The PDK used here is ASAP7 with modified .lib files: the timing, capacitance and power values were changed, while the .lef, .gds and wire RC files are unchanged. All results below are for the modified .lib, and differ from what the original PDK gives.

## config.mk

```make
export PLATFORM = asap7
export DESIGN_NAME = mem_arbiter
export DESIGN_NICKNAME = d
export VERILOG_FILES = /design/src/rtl/mem_arb_pkg.sv /design/src/rtl/mem_arb_rr.sv /design/src/rtl/mem_arbiter.sv
export SDC_FILE = /design/constraint.sdc
export NUM_CORES = 1
export LEC_CHECK = 0
export BUFFER_PORTS_ARGS = -buffer_cell BUFx2_ASAP7_75t_R
export CORE_MARGIN = 1
export CORE_UTILIZATION = 51
export CORNER = WC
export CTS_CLUSTER_DIAMETER = 30
export DETAILED_ROUTE_END_ITERATION = 10
export GPL_TIMING_DRIVEN = 1
export PLACE_DENSITY = 0.82
export SYNTH_ARGS = -nofsm -noshare
export SYNTH_HDL_FRONTEND = slang
export SYNTH_SLANG_ARGS = --single-unit
export WC_NLDM_LIB_FILES = /design/modified/asap7sc7p5t_AO_RVT_SS_nldm_211120.lib /design/modified/asap7sc7p5t_INVBUF_RVT_SS_nldm_220122.lib /design/modified/asap7sc7p5t_OA_RVT_SS_nldm_211120.lib /design/modified/asap7sc7p5t_SIMPLE_RVT_SS_nldm_211120.lib /design/modified/asap7sc7p5t_SEQ_RVT_SS_nldm_220123.lib
```

## constraint.sdc

```tcl
# times in ps, capacitances in fF
create_clock -name clock -period 620 [get_ports clock]
set_clock_uncertainty 10 [all_clocks]
set_input_delay 62 -clock clock [delete_from_list [all_inputs] [get_ports clock]]
set_output_delay 62 -clock clock [all_outputs]
set_load 5 [all_outputs]
```

## src/rtl/mem_arb_pkg.sv

```systemverilog
// Shared types and constants for the two-port memory arbiter.
package mem_arb_pkg;

  typedef enum logic {
    IDLE   = 1'b0,
    ACCESS = 1'b1
  } arb_state_e;

  localparam int unsigned TIMEOUT_DEF = 15;

  localparam logic P_CPU = 1'b0;
  localparam logic P_LDR = 1'b1;

endpackage

```

## src/rtl/mem_arb_rr.sv

```systemverilog
// Two-requester round-robin pick: a lone requester wins, a tie goes to the
// port that was not granted last.
module mem_arb_rr
  import mem_arb_pkg::*;
(
  input  logic [1:0] req,
  input  logic       last_gnt,
  output logic       pick
);

  always_comb begin
    pick = P_CPU;
    if (req == 2'b11) begin
      pick = ~last_gnt;
    end else if (req[P_LDR]) begin
      pick = P_LDR;
    end
  end

endmodule

```

## src/rtl/mem_arbiter.sv

```systemverilog
// Arbitrates a CPU port and a loader/debug port onto a single memory
// interface, with a per-access timeout and registered completion pulses.
module mem_arbiter
  import mem_arb_pkg::*;
#(
  parameter int unsigned TIMEOUT = TIMEOUT_DEF
) (
  input  logic        clock,
  input  logic        reset_n,
  input  logic        p0_req,
  input  logic        p1_req,
  input  logic        p0_we,
  input  logic        p1_we,
  input  logic [31:0] p0_addr,
  input  logic [31:0] p1_addr,
  input  logic [31:0] p0_wdata,
  input  logic [31:0] p1_wdata,
  output logic        p0_ack,
  output logic        p1_ack,
  output logic        p0_err,
  output logic        p1_err,
  output logic [31:0] p0_rdata,
  output logic [31:0] p1_rdata,
  output logic        mem_req,
  output logic        mem_we,
  output logic [31:0] mem_addr,
  output logic [31:0] mem_wdata,
  input  logic        mem_ready,
  input  logic [31:0] mem_rdata,
  output logic        busy,
  output logic        gnt_id
);

  localparam int unsigned CW = $clog2(TIMEOUT + 1);
  localparam logic [CW-1:0] TO_CNT = CW'(TIMEOUT);

  arb_state_e       state_q, state_d;
  logic [CW-1:0]    cnt_q, cnt_d;
  logic [CW-1:0]    cnt_inc;
  logic             last_gnt_q, last_gnt_d;
  logic             gnt_id_q, gnt_id_d;
  logic             we_q, we_d;
  logic [31:0]      addr_q, addr_d;
  logic [31:0]      wdata_q, wdata_d;
  logic [1:0]       ack_q, ack_d;
  logic             err_q, err_d;
  logic [1:0][31:0] rdata_q, rdata_d;
  logic             pick;

  mem_arb_rr u_rr (
    .req      ({p1_req, p0_req}),
    .last_gnt (last_gnt_q),
    .pick     (pick)
  );

  assign cnt_inc = (cnt_q == TO_CNT) ? cnt_q : cnt_q + CW'(1);

  always_comb begin
    state_d    = state_q;
    cnt_d      = cnt_q;
    last_gnt_d = last_gnt_q;
    gnt_id_d   = gnt_id_q;
    we_d       = we_q;
    addr_d     = addr_q;
    wdata_d    = wdata_q;
    ack_d      = '0;
    err_d      = 1'b0;
    rdata_d    = rdata_q;

    unique case (state_q)
      IDLE: begin
        if (p0_req || p1_req) begin
          state_d    = ACCESS;
          cnt_d      = '0;
          gnt_id_d   = pick;
          last_gnt_d = pick;
          we_d       = (pick == P_LDR) ? p1_we    : p0_we;
          addr_d     = (pick == P_LDR) ? p1_addr  : p0_addr;
          wdata_d    = (pick == P_LDR) ? p1_wdata : p0_wdata;
        end
      end
      ACCESS: begin
        cnt_d = cnt_inc;
        // mem_ready takes priority, so a completion on the timeout cycle is a success
        if (mem_ready) begin
          state_d         = IDLE;
          cnt_d           = '0;
          ack_d[gnt_id_q] = 1'b1;
          if (!we_q) begin
            rdata_d[gnt_id_q] = mem_rdata;
          end
        end else if (cnt_inc == TO_CNT) begin
          state_d         = IDLE;
          cnt_d           = '0;
          ack_d[gnt_id_q] = 1'b1;
          err_d           = 1'b1;
        end
      end
      default: state_d = IDLE;
    endcase
  end

  always_ff @(posedge clock or negedge reset_n) begin
    if (!reset_n) begin
      state_q    <= IDLE;
      cnt_q      <= '0;
      last_gnt_q <= P_LDR;
      gnt_id_q   <= P_CPU;
      we_q       <= 1'b0;
      addr_q     <= '0;
      wdata_q    <= '0;
      ack_q      <= '0;
      err_q      <= 1'b0;
      rdata_q    <= '0;
    end else begin
      state_q    <= state_d;
      cnt_q      <= cnt_d;
      last_gnt_q <= last_gnt_d;
      gnt_id_q   <= gnt_id_d;
      we_q       <= we_d;
      addr_q     <= addr_d;
      wdata_q    <= wdata_d;
      ack_q      <= ack_d;
      err_q      <= err_d;
      rdata_q    <= rdata_d;
    end
  end

  // Memory-side outputs derive from state so an asynchronous reset clears them at once.
  assign busy      = (state_q == ACCESS);
  assign mem_req   = busy;
  assign mem_we    = busy & we_q;
  assign mem_addr  = busy ? addr_q  : '0;
  assign mem_wdata = busy ? wdata_q : '0;

  assign p0_ack   = ack_q[P_CPU];
  assign p1_ack   = ack_q[P_LDR];
  assign p0_err   = ack_q[P_CPU] & err_q;
  assign p1_err   = ack_q[P_LDR] & err_q;
  assign p0_rdata = rdata_q[P_CPU];
  assign p1_rdata = rdata_q[P_LDR];
  assign gnt_id   = gnt_id_q;

endmodule

```

## asap7_excerpts/config.mk

```make
# From asap7/config.mk (excerpt)
# The design's config.mk overrides what is set with ?=.
export DONT_USE_CELLS          = *x1p*_ASAP7* *xp*_ASAP7*
export DONT_USE_CELLS          += SDF* ICG*
export PLACE_DENSITY ?= 0.60
export MIN_ROUTING_LAYER       ?= M2
export MIN_CLK_ROUTING_LAYER   ?= M4
export MAX_ROUTING_LAYER       ?= M7
```

## asap7_excerpts/tech.lef

```lef
# From asap7/lef/asap7_tech_1x_201209.lef (excerpt)
LAYER M1
  TYPE ROUTING ;
  DIRECTION VERTICAL ;
  PITCH 0.036 ;
  WIDTH 0.018 ;
END M1
LAYER M2
  TYPE ROUTING ;
  DIRECTION HORIZONTAL ;
  WIDTH 0.018 ;
  PITCH 0.045 0.036 ;
END M2
LAYER M3
  TYPE ROUTING ;
  DIRECTION VERTICAL ;
  PITCH 0.036 ;
  WIDTH 0.018 ;
END M3
LAYER M4
  TYPE ROUTING ;
  DIRECTION HORIZONTAL ;
  PITCH 0.048 ;
  WIDTH 0.024 ;
END M4
LAYER M5
  TYPE ROUTING ;
  DIRECTION VERTICAL ;
  PITCH 0.048 ;
  WIDTH 0.024 ;
END M5
LAYER M6
  TYPE ROUTING ;
  DIRECTION HORIZONTAL ;
  PITCH 0.064 ;
  WIDTH 0.032 ;
END M6
LAYER M7
  TYPE ROUTING ;
  DIRECTION VERTICAL ;
  PITCH 0.064 ;
  WIDTH 0.032 ;
  TYPE ROUTING ;
  DIRECTION VERTICAL ;
END M7
# From asap7/lef/asap7sc7p5t_28_R_1x_220121a.lef (excerpt)
SITE asap7sc7p5t
  CLASS CORE ;
  SIZE 0.054 BY 0.270 ;
END asap7sc7p5t
```

## asap7_excerpts/setRC.tcl

```tcl
# From asap7/setRC.tcl (excerpt)
# Resistance in kohm and capacitance in fF, per um of wire. Final timing uses extracted values instead.
set_layer_rc -layer M2 -resistance 4.62311E-02 -capacitance 1.84542E-01
set_layer_rc -layer M3 -resistance 3.63251E-02 -capacitance 1.53955E-01
set_layer_rc -layer M4 -resistance 2.03083E-02 -capacitance 1.89434E-01
set_layer_rc -layer M5 -resistance 1.93005E-02 -capacitance 1.71593E-01
set_layer_rc -layer M6 -resistance 1.18619E-02 -capacitance 1.76146E-01
set_layer_rc -layer M7 -resistance 1.25311E-02 -capacitance 1.47030E-01
set_wire_rc -signal -resistance 3.23151E-02 -capacitance 1.73323E-01
set_wire_rc -clock -resistance 5.13971E-02 -capacitance 1.44549E-01
```

## asap7_excerpts/modified/cells.lib

```liberty
/* Modified .lib (not the original ASAP7 values) */
/* Excerpt of the modified library that the flow read. It holds, for a selection of cell families,
   the type with the most instances after synthesis (run 1). It also covers part of the worst setup
   path after layout (run 1). Some of that path's arcs have their delay table, with only the index
   points near the path's slews and loads. The other tables are samples, cut to their first index
   points. All files have the units and conditions of the first. Everything else is left out. */
/* /design/modified/asap7sc7p5t_AO_RVT_SS_nldm_211120.lib (modified) */
library (asap7sc7p5t_AO_RVT_SS_nldm_211120) {
  delay_model : table_lookup;
  capacitive_load_unit (1,ff);
  leakage_power_unit : "1pW";
  time_unit : "1ps";
  voltage_unit : "1V";
  nom_voltage : 0.63;
  lu_table_template (delay_template_7x7_x1) {
    variable_1 : input_net_transition;
    variable_2 : total_output_net_capacitance;
  }
  power_lut_template (power_template_7x7_x1) {
    variable_1 : input_transition_time;
    variable_2 : total_output_net_capacitance;
  }
  cell (AOI21x1_ASAP7_75t_R) {
    area : 0.11664;
    leakage_power () {
      value : 2279.05;
    }
    pin (Y) {
      direction : output;
      function : "(!A1 * !B) + (!A2 * !B)";
      timing () {
        related_pin : "A1";
        timing_sense : negative_unate;
        timing_type : combinational;
        cell_rise (delay_template_7x7_x1) {
          index_1 ("5, 10");
          index_2 ("0.36, 0.72");
          values ( \
            "13.1285, 15.8079", \
            "14.4244, 17.1234" \
          );
        }
      }
      internal_power () {
        related_pin : "B";
        when : "(!A1 * !A2)";
        rise_power (power_template_7x7_x1) {
          index_1 ("5, 10, 20");
          index_2 ("0.36, 0.72, 1.44");
          values ( \
            "0.232756, 0.235606, 0.238379", \
            "0.228745, 0.230257, 0.23418", \
            "0.224115, 0.225604, 0.227337" \
          );
        }
      }
    }
    pin (A1) {
      direction : input;
      capacitance : 1.05004;
    }
    pin (A2) {
      direction : input;
      capacitance : 0.903059;
    }
    pin (B) {
      direction : input;
      capacitance : 1.08768;
    }
  }
}
/* /design/modified/asap7sc7p5t_INVBUF_RVT_SS_nldm_220122.lib (modified) */
library (asap7sc7p5t_INVBUF_RVT_SS_nldm_211120) {
  lu_table_template (delay_template_7x7_x1) {
    variable_1 : input_net_transition;
    variable_2 : total_output_net_capacitance;
  }
  cell (BUFx16f_ASAP7_75t_R) {
    area : 0.32076;
    pin (Y) {
      direction : output;
      function : "A";
      timing () {
        related_pin : "A";
        timing_sense : positive_unate;
        timing_type : combinational;
        cell_fall (delay_template_7x7_x1) {
          index_1 ("20, 40");
          index_2 ("23.04, 46.08");
          values ( \
            "60.3128, 73.0595", \
            "71.2059, 83.8906" \
          );
        }
      }
    }
    pin (A) {
      direction : input;
      capacitance : 1.67567;
    }
  }
  cell (BUFx2_ASAP7_75t_R) {
    area : 0.0729;
    leakage_power () {
      value : 2545.97;
    }
    pin (Y) {
      direction : output;
      function : "A";
    }
    pin (A) {
      direction : input;
      capacitance : 0.390005;
    }
  }
  cell (BUFx6f_ASAP7_75t_R) {
    area : 0.1458;
    pin (Y) {
      direction : output;
      function : "A";
      timing () {
        related_pin : "A";
        timing_sense : positive_unate;
        timing_type : combinational;
        cell_rise (delay_template_7x7_x1) {
          index_1 ("40, 80, 160");
          index_2 ("5.76, 11.52");
          values ( \
            "54.2533, 64.3251", \
            "68.3761, 78.5909", \
            "88.3546, 98.8791" \
          );
        }
        cell_fall (delay_template_7x7_x1) {
          index_1 ("40, 80, 160");
          index_2 ("5.76, 11.52, 23.04");
          values ( \
            "58.2533, 66.6212, 81.4608", \
            "73.7316, 82.5987, 97.7807", \
            "94.219, 103.703, 119.494" \
          );
        }
      }
    }
    pin (A) {
      direction : input;
      capacitance : 0.861815;
    }
  }
  cell (INVx1_ASAP7_75t_R) {
    area : 0.04374;
    leakage_power () {
      value : 1159.74;
    }
    pin (Y) {
      direction : output;
      function : "!A";
      timing () {
        related_pin : "A";
        timing_sense : negative_unate;
        timing_type : combinational;
        cell_rise (delay_template_7x7_x1) {
          index_1 ("5, 10");
          index_2 ("0.72, 1.44, 2.88");
          values ( \
            "17.3881, 25.5908, 41.7877", \
            "20.4846, 28.7439, 44.9594" \
          );
        }
      }
    }
    pin (A) {
      direction : input;
      capacitance : 0.480376;
    }
  }
}
/* /design/modified/asap7sc7p5t_OA_RVT_SS_nldm_211120.lib (modified) */
library (asap7sc7p5t_OA_RVT_SS_nldm_211120) {
  lu_table_template (delay_template_7x7_x1) {
    variable_1 : input_net_transition;
    variable_2 : total_output_net_capacitance;
  }
  cell (OA211x2_ASAP7_75t_R) {
    area : 0.11664;
    leakage_power () {
      value : 2087.59;
    }
    pin (Y) {
      direction : output;
      function : "(A1 * B * C) + (A2 * B * C)";
      timing () {
        related_pin : "A1";
        timing_sense : positive_unate;
        timing_type : combinational;
        cell_rise (delay_template_7x7_x1) {
          index_1 ("5, 10, 20");
          index_2 ("1.44, 2.88");
          values ( \
            "38.5906, 45.2456", \
            "40.0058, 46.6445", \
            "43.0264, 49.6844" \
          );
        }
      }
    }
    pin (A1) {
      direction : input;
      capacitance : 0.488719;
    }
    pin (A2) {
      direction : input;
      capacitance : 0.519915;
    }
    pin (B) {
      direction : input;
      capacitance : 0.394137;
    }
    pin (C) {
      direction : input;
      capacitance : 0.405168;
    }
  }
}
/* /design/modified/asap7sc7p5t_SIMPLE_RVT_SS_nldm_211120.lib (modified) */
library (asap7sc7p5t_SIMPLE_RVT_SS_nldm_211120) {
  lu_table_template (delay_template_7x7_x1) {
    variable_1 : input_net_transition;
    variable_2 : total_output_net_capacitance;
  }
  power_lut_template (power_template_7x7_x1) {
    variable_1 : input_transition_time;
    variable_2 : total_output_net_capacitance;
  }
  cell (AND3x1_ASAP7_75t_R) {
    area : 0.08748;
    leakage_power () {
      value : 1372.1;
    }
    pin (Y) {
      direction : output;
      function : "(A * B * C)";
      timing () {
        related_pin : "A";
        timing_sense : positive_unate;
        timing_type : combinational;
        cell_rise (delay_template_7x7_x1) {
          index_1 ("5, 10, 20");
          index_2 ("0.72, 1.44, 2.88");
          values ( \
            "40.4537, 47.8129, 60.5799", \
            "41.9808, 49.2965, 62.1", \
            "45.481, 52.8183, 65.6128" \
          );
        }
      }
    }
    pin (A) {
      direction : input;
      capacitance : 0.416988;
    }
    pin (B) {
      direction : input;
      capacitance : 0.388461;
    }
    pin (C) {
      direction : input;
      capacitance : 0.387861;
    }
  }
  cell (NAND2x1_ASAP7_75t_R) {
    area : 0.08748;
    leakage_power () {
      value : 1315.67;
    }
    pin (Y) {
      direction : output;
      function : "(!A) + (!B)";
      timing () {
        related_pin : "A";
        timing_sense : negative_unate;
        timing_type : combinational;
        cell_rise (delay_template_7x7_x1) {
          index_1 ("5, 10");
          index_2 ("0.72, 1.44");
          values ( \
            "15.2472, 20.0818", \
            "16.9219, 21.7981" \
          );
        }
      }
    }
    pin (A) {
      direction : input;
      capacitance : 0.776915;
    }
    pin (B) {
      direction : input;
      capacitance : 0.776533;
    }
  }
  cell (NOR2x1_ASAP7_75t_R) {
    area : 0.08748;
    leakage_power () {
      value : 1433.68;
    }
    pin (Y) {
      direction : output;
      function : "(!A * !B)";
      timing () {
        related_pin : "A";
        timing_sense : negative_unate;
        timing_type : combinational;
        cell_rise (delay_template_7x7_x1) {
          index_1 ("40, 80");
          index_2 ("1.44, 2.88");
          values ( \
            "35.7229, 48.2198", \
            "43.4922, 58.4449" \
          );
        }
      }
      internal_power () {
        related_pin : "B";
        rise_power (power_template_7x7_x1) {
          index_1 ("5, 10, 20");
          index_2 ("0.72, 1.44");
          values ( \
            "0.232782, 0.23617", \
            "0.226541, 0.230604", \
            "0.221506, 0.224812" \
          );
        }
      }
    }
    pin (A) {
      direction : input;
      capacitance : 0.921401;
    }
    pin (B) {
      direction : input;
      capacitance : 0.936541;
    }
  }
  cell (OR2x2_ASAP7_75t_R) {
    area : 0.08748;
    leakage_power () {
      value : 3224.76;
    }
    pin (Y) {
      direction : output;
      function : "(A) + (B)";
      timing () {
        related_pin : "A";
        timing_sense : positive_unate;
        timing_type : combinational;
        cell_rise (delay_template_7x7_x1) {
          index_1 ("5, 10, 20");
          index_2 ("1.44, 2.88, 5.76");
          values ( \
            "29.4202, 35.4046, 46.2357", \
            "31.544, 37.5227, 48.3879", \
            "35.5681, 41.5313, 52.3705" \
          );
        }
      }
    }
    pin (A) {
      direction : input;
      capacitance : 0.373697;
    }
    pin (B) {
      direction : input;
      capacitance : 0.384589;
    }
  }
  cell (TIEHIx1_ASAP7_75t_R) {
    area : 0.04374;
    leakage_power () {
      value : 2.00877;
    }
    pin (H) {
      direction : output;
      function : "1";
    }
  }
}
/* /design/modified/asap7sc7p5t_SEQ_RVT_SS_nldm_220123.lib (modified) */
library (asap7sc7p5t_SEQ_RVT_SS_nldm_220123) {
  lu_table_template (delay_template_7x7) {
    variable_1 : input_net_transition;
    variable_2 : total_output_net_capacitance;
  }
  power_lut_template (passive_power_template_7x1) {
    variable_1 : input_transition_time;
  }
  cell (DFFASRHQNx1_ASAP7_75t_R) {
    area : 0.37908;
    leakage_power () {
      value : 4324.74;
    }
    pin (QN) {
      direction : output;
      function : "IQN";
      timing () {
        related_pin : "CLK";
        timing_sense : non_unate;
        timing_type : rising_edge;
        cell_fall (delay_template_7x7) {
          index_1 ("20, 40");
          index_2 ("0.72, 1.44, 2.88");
          values ( \
            "121.089, 134.274, 154.301", \
            "130.826, 144.009, 164.049" \
          );
        }
      }
    }
    pin (CLK) {
      direction : input;
      capacitance : 0.394924;
      internal_power () {
        when : "(!D * !RESETN * !SETN * !QN)";
        rise_power (passive_power_template_7x1) {
          index_1 ("5, 10, 20");
          values ( \
            "0.241986, 0.240193, 0.237355" \
          );
        }
      }
    }
    pin (D) {
      direction : input;
      capacitance : 0.480308;
    }
    pin (RESETN) {
      direction : input;
      capacitance : 0.640663;
    }
    pin (SETN) {
      direction : input;
      capacitance : 0.934033;
    }
    ff (IQN,IQNN) {
      clear : "!SETN";
      clocked_on : "CLK";
      next_state : "!D";
      preset : "!RESETN";
    }
  }
}
```

Results with the modified .lib:
After elaboration in Yosys (flattened, before gate mapping)
Index checks and enable logic that the tools add are counted.
Widths: inputs -> output; s select.
{ "word_totals": {"register_bits": 139, "input_bits": 167, "output_inout_bits": 136, "wordCells": 55} }
{ "classes": {"addsub": 1, "order_cmp": 2, "eq_ne": 4, "mux": 27, "n_bitwise": 6, "n_reduce_logical": 4} }
{ "op_table": {"columns": ["op", "n"], "rows": [
  ["$mux 32", 5],
  ["$bwmux 64", 1],
  ["$demux 32 s1", 1],
  ["$mux 4", 4],
  ["$mux 1", 10],
  ["$eq 4x4->1 const B", 2],
  ["$pmux 4 s2", 1],
  ["$mux 2", 3],
  ["$add 4x1->4 const B", 1],
  ["$and 1x1->1", 3],
  ["$not 1->1", 3],
  ["$reduce_and 3->1", 1],
  ["$eq 2x2->1 const B", 1],
  ["$lt 1x2->1 const B", 1],
  ["$ne 2x2->1 const B", 1],
  ["$pmux 1 s2", 1],
  ["$reduce_and 2->1", 1],
  ["$demux 1 s1", 1],
  ["$ge 1x1->1 const B", 1],
  ["$logic_and 1x1->1", 1],
  ["$logic_or 1x1->1", 1]
]} }

Longest topological paths before layout
Gate-level depths: netlist (run 1).
{ "depth": {"ltp_word": 7, "depth_mapped": 8, "ltp_nobuf": 4} }

By module
Synthesis (run 1) repeated with hierarchy kept, for this count alone.
{ "unflattened": {"hier_cells": 777, "area_unflattened_um2": 110.487} }
{ "modules_own_cells": {"columns": ["module", "instances", "cells_each", "area_per_inst_um2", "seq_area_each_um2"], "rows": [
  ["mem_arbiter", 1, 775, 110.312, 52.692],
  ["mem_arb_rr", 1, 2, 0.175, 0.000]
]} }

Worst setup path after synthesis (run 1)
Ideal clock, no wire load.
{ "synth_path": {"path_kind": "register to register", "startpoint": "reg state_q, in the netlist busy", "endpoint": "reg wdata_q[4]", "setup_time_ps": 58.9, "arrival_ps": 446.4, "required_time_ps": 551.1, "setup_slack_ps": 104.7, "path_stages_with_launch": 9, "n_path_buf": 4, "period_less_slack_ps": 515.3, "path_cell_list": "DFFASRHQNx1 > BUFx6f > INVx5 > AO21x1 > BUFx3 > BUFx12f > BUFx12f > AOI21x1 > AOI22x1"} }
{ "synth_via": {"elab_chain_cells": 2} }
{ "synth_lines": {"columns": ["element", "line_no", "rtl"], "rows": [
  ["start, declared", "mem_arbiter.sv:37", "arb_state_e state_q, state_d;"],
  ["start signal, assigned", "mem_arbiter.sv:116", "state_q <= state_d;"],
  ["$not 1->1 (no line)", null, null],
  ["$reduce_and 2->1 (no line)", null, null],
  ["end signal, assigned", "mem_arbiter.sv:122", "wdata_q <= wdata_d;"],
  ["end, declared", "mem_arbiter.sv:44", "logic [31:0] wdata_q, wdata_d;"]
]} }
No other way between the ends.
A chain may end at the register's enable or synchronous reset.

Final worst setup path (run 1)
{ "layout_path": {"startpoint": "reg state_q, in the netlist busy", "endpoint": "out mem_addr[12]"} }
{ "layout_via": {"elab_chain_cells": 1} }
{ "layout_lines": {"columns": ["element", "line_no", "rtl"], "rows": [
  ["$mux 32", "mem_arbiter.sv:133", "assign mem_addr = busy ? addr_q : '0;"],
  ["end, declared", "mem_arbiter.sv:26", "output logic [31:0] mem_addr,"]
]} }
No other way between the ends.

The excerpt's cells in the synthesized netlist (run 1)
{ "synth_cell_usage": {"columns": ["lib_cell", "n", "area_um2"], "rows": [
  ["DFFASRHQNx1", 139, 52.692],
  ["NOR2x1", 133, 11.635],
  ["INVx1", 73, 3.193],
  ["AOI21x1", 67, 7.815],
  ["NAND2x1", 66, 5.774],
  ["BUFx2", 21, 1.531],
  ["BUFx6f", 9, 1.312],
  ["AND3x1", 5, 0.437],
  ["OA211x2", 3, 0.350],
  ["OR2x2", 3, 0.262],
  ["TIEHIx1", 1, 0.044],
  ["types not in the excerpt (14)", 171, 20.543],
  ["total", 691, 105.588]
]} }

Worst setup path after layout (run 1), arc by arc
With extracted wires. A load is pins plus wire; the timer also models wire resistance, so a delay can differ from the table's value at that load.
{ "layout_path_start": {"path_kind": "register to output", "launch_clk_at_ps": 174.6} }
{ "layout_path_arcs": {"columns": ["lib_cell", "pins", "edges", "wire_delay_in_ps", "input_transition_ps", "fanout", "load_fF", "arc_delay_ps"], "rows": [
  ["DFFASRHQNx1", "CLK to QN", "rise to fall", 0.0, 33.6, 1, 1.12, 134.9],
  ["BUFx6f", "A to Y", "fall to fall", 0.2, 56.2, 5, 7.96, 67.5],
  ["BUFx16f", "A to Y", "fall to fall", 0.7, 33.5, 22, 28.43, 65.6],
  ["NOR2x1", "A to Y", "fall to rise", 8.8, 55.9, 1, 1.60, 40.2],
  ["BUFx6f", "A to Y", "rise to rise", 0.2, 60.2, 1, 6.34, 61.8]
]} }
{ "layout_capture": {"arrival_ps": 556.2, "required_time_ps": 548.0, "setup_slack_ps": -8.2} }

Results with the modified .lib:
==> impl_metrics.json, run 1 <==
{
  "die_h_um": 16.4,
  "fin_nets": 1821,
  "wl_per_cell_um": 2.36,
  "grt_pass1_wl_mm": 4.69,
  "m2_length_mm": 1.10,
  "cp.buffers_inverters": 3,
  "ys_seq_elements": 139,
  "worst-setup-path-type": "reg2out",
  "crit_family": "buffers and inverters",
  "tritoncts": "done",
  "multi_input_area_um2": 43.1,
  "route.m3.wl_mm": 2.12,
  "worstPathCellList": "BUFx6f -> BUFx16f -> NOR2x1 -> BUFx6f",
  "clk_pin_slew_ps": 34,
  "fin_hold_ws_ps": 14.3,
  "power.net_switching_w": 0.000580,
  "route.detailed.drc": 0,
  "crit_path_frequent_cell": "BUFx6f",
  "grt_overflow": 0,
  "insertion_delay_ps": 176,
  "status": "finished with violations",
  "seqPwrFrac_pct": 33.8,
  "diodes": 0,
  "vias_per_cell": 6.66,
  "setup_violations": 10,
  "io_buffers": 302,
  "critical_path_arrival_ps": 556,
  "gp_congestion": 0.588,
  "vias": 11800,
  "synth_flop_cell": "DFFASRHQNx1",
  "p_int_w": 0.000833,
  "crit_slowest_cell": "DFFASRHQNx1",
  "preCtsSetupSlack_ps": 75.8,
  "critPathLaunchType": "flop",
  "endpoint_kind": "output pin",
  "cpPeakStageDelay_ps": 135,
  "drv_slew": 0,
  "ys_async_sr_fraction_pct": 100,
  "cts_made_buffers": 17,
  "first_iter_violations": 234,
  "dp_hpwl_mm": 1.90,
  "ys_seq_area_share_pct": 49.9,
  "p_comb_share_pct": 52.9,
  "antenna_left": 0,
  "peakVddDrop_uv": 3400,
  "worstPathMaxFanout": 22,
  "layout_common_cells": "769 x BUFx2, 139 x DFFASRHQNx1, 139 x TIEHIx1, 130 x NOR2x1, 73 x INVx1",
  "regArea_um2": 52.7,
  "cts.htree.levels": 4,
  "period_share_pct": 101,
  "start_util_pct": 52.6,
  "synth.avg_cell_area_um2": 0.153,
  "die_area_um2": 269,
  "syn_to_final_growth_pct": 73.8,
  "mostFrequentLayoutCell": "BUFx2",
  "fin_ws_ps": -8.20,
  "wl_m4_um": 760,
  "crit_required_ps": 548,
  "fp.dieW_um": 16.4,
  "period_minus_slack_ps": 628,
  "maxCapViolations": 0,
  "first_global_vias": 9087,
  "grt_max_degree": 62,
  "tightest_slew_ps": 193,
  "ioPinCount": 303,
  "grtUsageTotal_pct": 13.7,
  "synth_cell_types": 25,
  "clk_root_buffer_cell": "BUFx4",
  "clockBufferDepth": 2,
  "p_leak_nw": 2470,
  "dr.pass1.iters": 4,
  "hold_path_class": "in2reg",
  "switching_share_pct": 41.0,
  "row_count": 52,
  "routed_wl_mm": 4.18,
  "cts.sinks": 139,
  "fillers": 545,
  "relSlewSlack_pct": 39.7,
  "max_freq_ghz": 1.59,
  "synthCells": 691,
  "yosysWarnings": 1,
  "violations": "negative setup slack",
  "core_um2": 201,
  "grt_setup_unrepaired": "true",
  "finalHoldViolations": 0,
  "drive_above_1_share_pct": 54.4,
  "power.density_nw_per_um2": 7720,
  "syn_area_um2": 106,
  "clock_power_share_pct": 13.3,
  "dr.max_layer_used": "M5"
}
[state kept, by name (all words and copies together) (netlist names)]
register    cells
ack_q           2
addr_q         32
busy            1
cnt_q           4
err_q           1
gnt_id          1
last_gnt_q      1
p0_rdata       32
p1_rdata       32
wdata_q        32
we_q            1
[routing by layer]
layer	vias to the layer above	GRT usage [%]
M1	4032	-
M4	207	7.94
M2	6058	27.4
M5	0	4.03
M3	1494	28.2
M6	0	0
M7	-	0
[worst reg2reg max path, stage by stage (launching register included)]
cell	delay, ps
DFFASRHQNx1	135
BUFx6f	68
BUFx6f	50
INVx5	26
AO21x2	55
BUFx6f	107
AOI21x1	48
AOI22x1	31
BUFx2	58
[timing repair]
item,in CTS,in global routing
gates cloned,1,1
endpoints found under the setup margin,65,62
setup buffers,2,0
hold buffers,251,280
hold endpoints to repair,197,83
[power by group through the flow]
stage                     clock network [W]  logic [W]  registers, W
after floorplan                           0   0.000454      0.000460
after global placement                    0   0.000573      0.000471
after detailed placement                  0   0.000579      0.000472
after CTS                          0.000186   0.000655      0.000465
after global routing               0.000194   0.000770      0.000481
final                              0.000188   0.000750      0.000478
[Yosys cell counts, types with 5 or more instances]
| cell type | count | share of area (%) |
|---|---|---|
| AOI21x1 | 67 | 7.4 |
| BUFx6f | 9 | 1.2 |
| AOI22x1 | 66 | 9.1 |
| AO21x1 | 67 | 5.6 |
| BUFx12f | 9 | 2.2 |
| NOR2x1 | 133 | 11 |
| DFFASRHQNx1 | 139 | 50 |
| INVx1 | 73 | 3.0 |
| AND3x1 | 5 | 0.41 |
| NAND2x1 | 66 | 5.5 |
| BUFx3 | 13 | 1.1 |
| BUFx2 | 21 | 1.4 |
[path summary, 6_finish.rpt]
kind / from / end / slack (ps) / cells after the start
worst max-delay path: busy / mem_addr[12] / -8 / 4
worst min-delay path: p0_req / last_gnt_q / 14 / 5
worst max register to register: busy / wdata_q[21] / -5 / 8
worst min register to register: wdata_q[13] / wdata_q[13] / 108 / 1
max in group asynchronous: reset_n / last_gnt_q / 396 / 5
min in group asynchronous: reset_n / p0_rdata[24] / 28 / 5
[area by class of cell]
class                           instances  area share [%]
Timing Repair Buffer                  860            37.8
Sequential cell                       139            28.7
Multi-Input combinational cell        421            23.5
Tie cell                              139            3.31
Inverter                               76            1.86
Clock buffer                           17            1.84
Tap cell                              104            1.65
Clock inverter                         15            1.33
[stage by stage]
step                std cells  utilization (%)  setup TNS [ps]  total power, W  instance area, um^2
floorplan                 829                -               0        0.000915                  112
global placement         1204             66.5               0         0.00104                  134
detailed placement       1204             66.5               0         0.00105                  134
CTS                      1490             79.6           -7.86         0.00131                  160
global route             1771             91.3           -1144         0.00145                  183
finish                   1771             91.3           -46.1         0.00142                  183
[logic make-up (layout without fill, tap and decap cells)]
family / after synthesis / in the layout / synth area share (%)
compound gates: 206 / 206 / 22.7
other cells: 1 / 139 / 0.0414
flops: 139 / 139 / 49.9
buf+inv: 130 / 968 / 9.46
simple gates: 215 / 215 / 17.9
Power figures use the tool's default switching activity.
==> run 2, diff against run 1 <==
RECOVER_POWER = 100   (was unset)
Results with the modified .lib:
==> run 2 against run 1 <==
Against the previous run:
- highest routed layer unchanged
- combinational power is essentially flat
- the run ends with max-slew violations, negative setup slack unresolved
- first-iteration DRC count grew 28%
- worst setup slack lost 1.2 ps
==> impl_metrics.json, run 2 (synthesized netlist as in run 1, its figures left out) <==
{
  "status": "finished with violations",
  "violations": "max-slew violations, negative setup slack",
  "drv_slew": 142,
  "peakVddDrop_uv": 3410,
  "power.net_switching_w": 0.000580,
  "worst-setup-path-type": "reg2out",
  "dr.pass1.iters": 3,
  "drive_above_1_share_pct": 54.4,
  "fin_total_pwr_w": 0.00142,
  "grt_max_degree": 62,
  "fin_hold_ws_ps": 14.6,
  "vias": 11900,
  "wl_per_cell_um": 2.36,
  "endpoint_kind": "output pin",
  "first_global_vias": 9087,
  "clock_power_share_pct": 13.3,
  "route.detailed.drc": 0,
  "crit_slowest_cell": "DFFASRHQNx1",
  "r2r_cells": 8,
  "relSlewSlack_pct": -82.7,
  "critical_path_arrival_ps": 557,
  "io_buffers": 302,
  "first_iter_violations": 300,
  "finalHoldViolations": 0,
  "cts.htree.levels": 4,
  "fin_ws_ps": -9.43,
  "antenna_left": 0,
  "hold_path_class": "in2reg",
  "switching_share_pct": 41.0,
  "routed_wl_mm": 4.19,
  "worstPathMaxFanout": 21,
  "timing.rr.end": "wdata_q[21]",
  "cts_made_buffers": 17,
  "crit_path_frequent_cell": "BUFx6f",
  "clk_pin_slew_ps": 34,
  "vias_per_cell": 6.70,
  "cpPeakStageDelay_ps": 135,
  "die_h_um": 16.4,
  "p_comb_share_pct": 52.9,
  "row_count": 52,
  "power.density_nw_per_um2": 7730,
  "start_util_pct": 52.6,
  "stdcell_area_um2": 183,
  "fillers": 546,
  "dp_hpwl_mm": 1.90,
  "p_leak_nw": 2460,
  "p_int_w": 0.000833,
  "core_um2": 201,
  "grt_overflow": 0,
  "tightest_slew_ps": 585,
  "fp.dieW_um": 16.4,
  "crit_required_ps": 548,
  "post-route-util_pct": 91.2,
  "maxCapViolations": 0,
  "clk_root_buffer_cell": "BUFx4",
  "crit_end": "mem_addr[8]",
  "preCtsSetupSlack_ps": 75.8,
  "grtUsageTotal_pct": 13.7,
  "diodes": 0,
  "insertion_delay_ps": 177,
  "grt_pass1_wl_mm": 4.69,
  "max_freq_ghz": 1.59,
  "worstPathCellList": "BUFx6f -> BUFx12f -> NOR2x1 -> BUFx6f",
  "syn_to_final_growth_pct": 73.4,
  "cts.sinks": 139,
  "clockBufferDepth": 2,
  "reg2reg_from": "busy",
  "reg2reg_setup_slack_ps": -4,
  "seqPwrFrac_pct": 33.8,
  "layout_common_cells": "772 x BUFx2, 139 x DFFASRHQNx1, 139 x TIEHIx1, 130 x NOR2x1, 73 x INVx1",
  "mostFrequentLayoutCell": "BUFx2",
  "period_minus_slack_ps": 629,
  "gp_congestion": 0.588,
  "setup_violations": 13,
  "place_area_um2": 134,
  "critPathLaunchType": "flop",
  "crit_start": "busy",
  "die_area_um2": 269,
  "period_share_pct": 102,
  "ioPinCount": 303,
  "tritoncts": "done",
  "fin_nets": 1821,
  "grt_setup_unrepaired": "true"
}
-- run 2: repair_timing --
action                     4_1_cts  5_1_grt
setup buffers                    2        0
setup endpoints to repair       65       62
hold buffers                   251      280
hold endpoints to repair       197       83
gates cloned                     1        1
-- run 2: through the flow --
stage	setup TNS (ps)	cells
floorplan	0	829
global placement	0	1204
detailed placement	0	1204
CTS	-7.86	1490
global route	-1144	1771
finish	-54.7	1771
-- run 2: power by group through the flow --
stage	sequential (W)	combinational, W	clock, W
finish	0.000479	0.000749	0.000188
global placement	0.000471	0.000573	0
floorplan	0.000460	0.000454	0
detailed placement	0.000472	0.000579	0
global route	0.000481	0.000770	0.000194
CTS	0.000465	0.000655	0.000186
-- run 2: final cells by class --
cell class | count | area, um^2 | area share (%)
tie cells | 139 | 6.08 | 3.32
inverters | 76 | 3.41 | 1.86
clock buffers | 17 | 3.37 | 1.84
flip-flops and latches | 139 | 52.7 | 28.8
multi-input cells | 421 | 43.1 | 23.5
well taps | 104 | 3.03 | 1.66
clock inverters | 15 | 2.43 | 1.33
repair buffers | 860 | 69.1 | 37.7
-- run 2: how the worst min path moves through the flow --
| stage | end | slack [ps] | from | cells past startpoint |
|---|---|---|---|---|
| floorplan | last_gnt_q | -8 | reset_n | 0 |
| global placement | p1_rdata[26] | 85 | reset_n | 1 |
| detailed placement | p0_rdata[26] | 85 | reset_n | 1 |
| CTS | wdata_q[29] | -93 | p1_wdata[29] | 3 |
| global route | last_gnt_q | 7 | p0_req | 5 |
| finish | last_gnt_q | 15 | p0_req | 5 |
-- run 2: per-layer routing --
metal / global-route usage (%) / up-vias / routed length, um
M2: 27.4 / 6114 / 1100
M7: 0 / - / 0
M4: 7.94 / 203 / 766
M3: 28.2 / 1515 / 2130
M5: 4.03 / 0 / 192
M6: 0 / 0 / 0
M1: - / 4032 / -
-- run 2: worst max-delay path: cells and delay by family, from the launching register on --
family	cells	cell delay, ps
buffers and inverters	3	198
DFF	1	135
and+or+nand+nor	1	43
==> run 3, diff against run 2 <==
GPL_TIMING_DRIVEN = unset   (was 1)
SKIP_CTS_REPAIR_TIMING = 1   (was unset)
Results with the modified .lib:
==> run 3 against run 2 <==
Against the previous run:
- register-to-register slack improved by 11 ps
- final area decreased by 8.5%
- the flow finishes with violations (negative hold slack, max-slew violations, negative setup slack)
- sequential power about the same
- clock power hardly changed
- critical path type unchanged
- fmax decreased by 5.3%
- final cell count fell by 15%
- critical endpoint is now mem_addr[16]
- largest power group unchanged
- via count fell by 19%
- count of clock-buffer cells in the layout did not move
==> impl_metrics.json, run 3 (synthesized netlist as in run 1, its figures left out) <==
{
  "io_buffers": 302,
  "finalHoldViolations": 74,
  "vias_per_cell": 6.42,
  "min_path_cells": 3,
  "route.m3.wl_mm": 1.64,
  "worst-setup-path-type": "reg2out",
  "p_leak_nw": 2210,
  "p_comb_share_pct": 51.4,
  "tritoncts": "done",
  "timing.rr.end": "wdata_q[29]",
  "cts.htree.levels": 4,
  "core_um2": 201,
  "first_iter_violations": 217,
  "setup_violations": 65,
  "wl_m4_um": 554,
  "drive_above_1_share_pct": 48.4,
  "status": "finished with violations",
  "critical_path_arrival_ps": 593,
  "endpoint_kind": "output pin",
  "hold_path_class": "in2reg",
  "fin_total_pwr_w": 0.00138,
  "worstPathMaxFanout": 6,
  "tightest_slew_ps": 586,
  "holdPathEnd": "addr_q[18]",
  "clk_pin_slew_ps": 37,
  "grt_pass1_wl_mm": 3.85,
  "diodes": 0,
  "layout_common_cells": "488 x BUFx2, 139 x DFFASRHQNx1, 139 x TIEHIx1, 90 x NOR2x1, 84 x BUFx6f",
  "route.detailed.drc": 0,
  "dp_hpwl_mm": 1.90,
  "fp.dieW_um": 16.4,
  "die_area_um2": 269,
  "ioPinCount": 303,
  "worstHoldStart": "p0_addr[18]",
  "critPathLaunchType": "flop",
  "cts.sinks": 139,
  "row_count": 52,
  "fin_cells": 1498,
  "grt_overflow": 0,
  "grt_max_degree": 64,
  "crit_required_ps": 548,
  "reg2reg_from": "busy",
  "max_freq_ghz": 1.50,
  "seqPwrFrac_pct": 35.0,
  "vias": 9611,
  "period_minus_slack_ps": 665,
  "clock_power_share_pct": 13.6,
  "mostFrequentLayoutCell": "BUFx2",
  "routed_wl_mm": 3.25,
  "fin_nets": 1548,
  "insertion_delay_ps": 177,
  "drv_slew": 142,
  "wl_per_cell_um": 2.17,
  "clockBufferDepth": 2,
  "place_inst": 1204,
  "fin_ws_ps": -44.6,
  "start_util_pct": 52.6,
  "clk_root_buffer_cell": "BUFx4",
  "reg2reg_setup_slack_ps": 7,
  "p_int_w": 0.000816,
  "relSlewSlack_pct": -83.3,
  "fin_hold_ws_ps": -89.6,
  "syn_to_final_growth_pct": 58.6,
  "maxCapViolations": 0,
  "peakVddDrop_uv": 3010,
  "period_share_pct": 107,
  "dr.pass1.iters": 4,
  "m2_length_um": 908,
  "gp_congestion": 0.588,
  "grtUsageTotal_pct": 11.1,
  "violations": "negative hold slack, max-slew violations, negative setup slack",
  "antenna_left": 0,
  "die_h_um": 16.4,
  "r2r_cells": 6,
  "cts_made_buffers": 17,
  "power.density_nw_per_um2": 8210,
  "power.net_switching_w": 0.000558,
  "first_global_vias": 7637,
  "grt_setup_unrepaired": "true",
  "switching_share_pct": 40.5
}
run 3: cell types whose count changed in the layout (fill, tap and decap cells not counted):
cell	change
BUFx2	-284
NOR2x1	-40
NOR2x2	+40
BUFx6f	+16
BUFx3	-10
BUFx12f	+5
BUFx10	-1
BUFx8	+1
run 3: how the worst max path moves through the flow:
stage / startpoint / end / slack (ps)
floorplan: busy / wdata_q[4] / 105
global placement: busy / cnt_q[2] / 81
detailed placement: busy / cnt_q[2] / 76
CTS: busy / mem_addr[19] / -104
global route: busy / mem_addr[16] / -66
finish: busy / mem_addr[16] / -45
run 3: per-layer routing:
metal / part of all wire, % / GRT usage [%] / up-vias
M1: - / - / 3486
M2: 28 / 23.5 / 5043
M3: 50 / 19.7 / 920
M4: 17 / 8.39 / 162
M5: 4.6 / 4.09 / 0
M6: 0 / 0 / 0
M7: 0 / 0 / -
run 3: power groups by stage:
stage	registers (W)	logic, W	clock network [W]
final	0.000481	0.000707	0.000187
after global routing	0.000485	0.000731	0.000194
after CTS	0.000466	0.000580	0.000186
after detailed placement	0.000472	0.000579	0
after global placement	0.000471	0.000573	0
after floorplan	0.000460	0.000454	0
run 3: worst max-delay path, stage by stage (launching register included):
cell	delay [ps]
DFFASRHQNx1	185
BUFx6f	85
BUFx16f	60
NOR2x2	26
BUFx6f	55
run 3: cell type report:
| class | instances | area, um^2 |
|---|---|---|
| clock buffers | 17 | 3.37 |
| clock inverters | 15 | 2.43 |
| fillers | 722 | 33.4 |
| inverters | 76 | 3.41 |
| multi-input cells | 421 | 45.4 |
| flip-flops and latches | 139 | 52.7 |
| well taps | 104 | 3.03 |
| tie cells | 139 | 6.08 |
| repair buffers | 587 | 51.1 |
run 3: per-stage QoR:
step	utilization (%)	setup TNS [ps]	hold WS [ps]	setup slack, ps	area, um^2
2_1_floorplan	-	0	-8.41	105	112
3_3_place_gp	66.5	0	84.8	80.7	134
3_5_place_dp	66.5	0	85.2	75.8	134
4_1_cts	69.4	-4806	-119	-104	139
5_1_grt	83.4	-3093	-98.2	-66.2	168
6_report	83.4	-1638	-89.6	-44.6	168
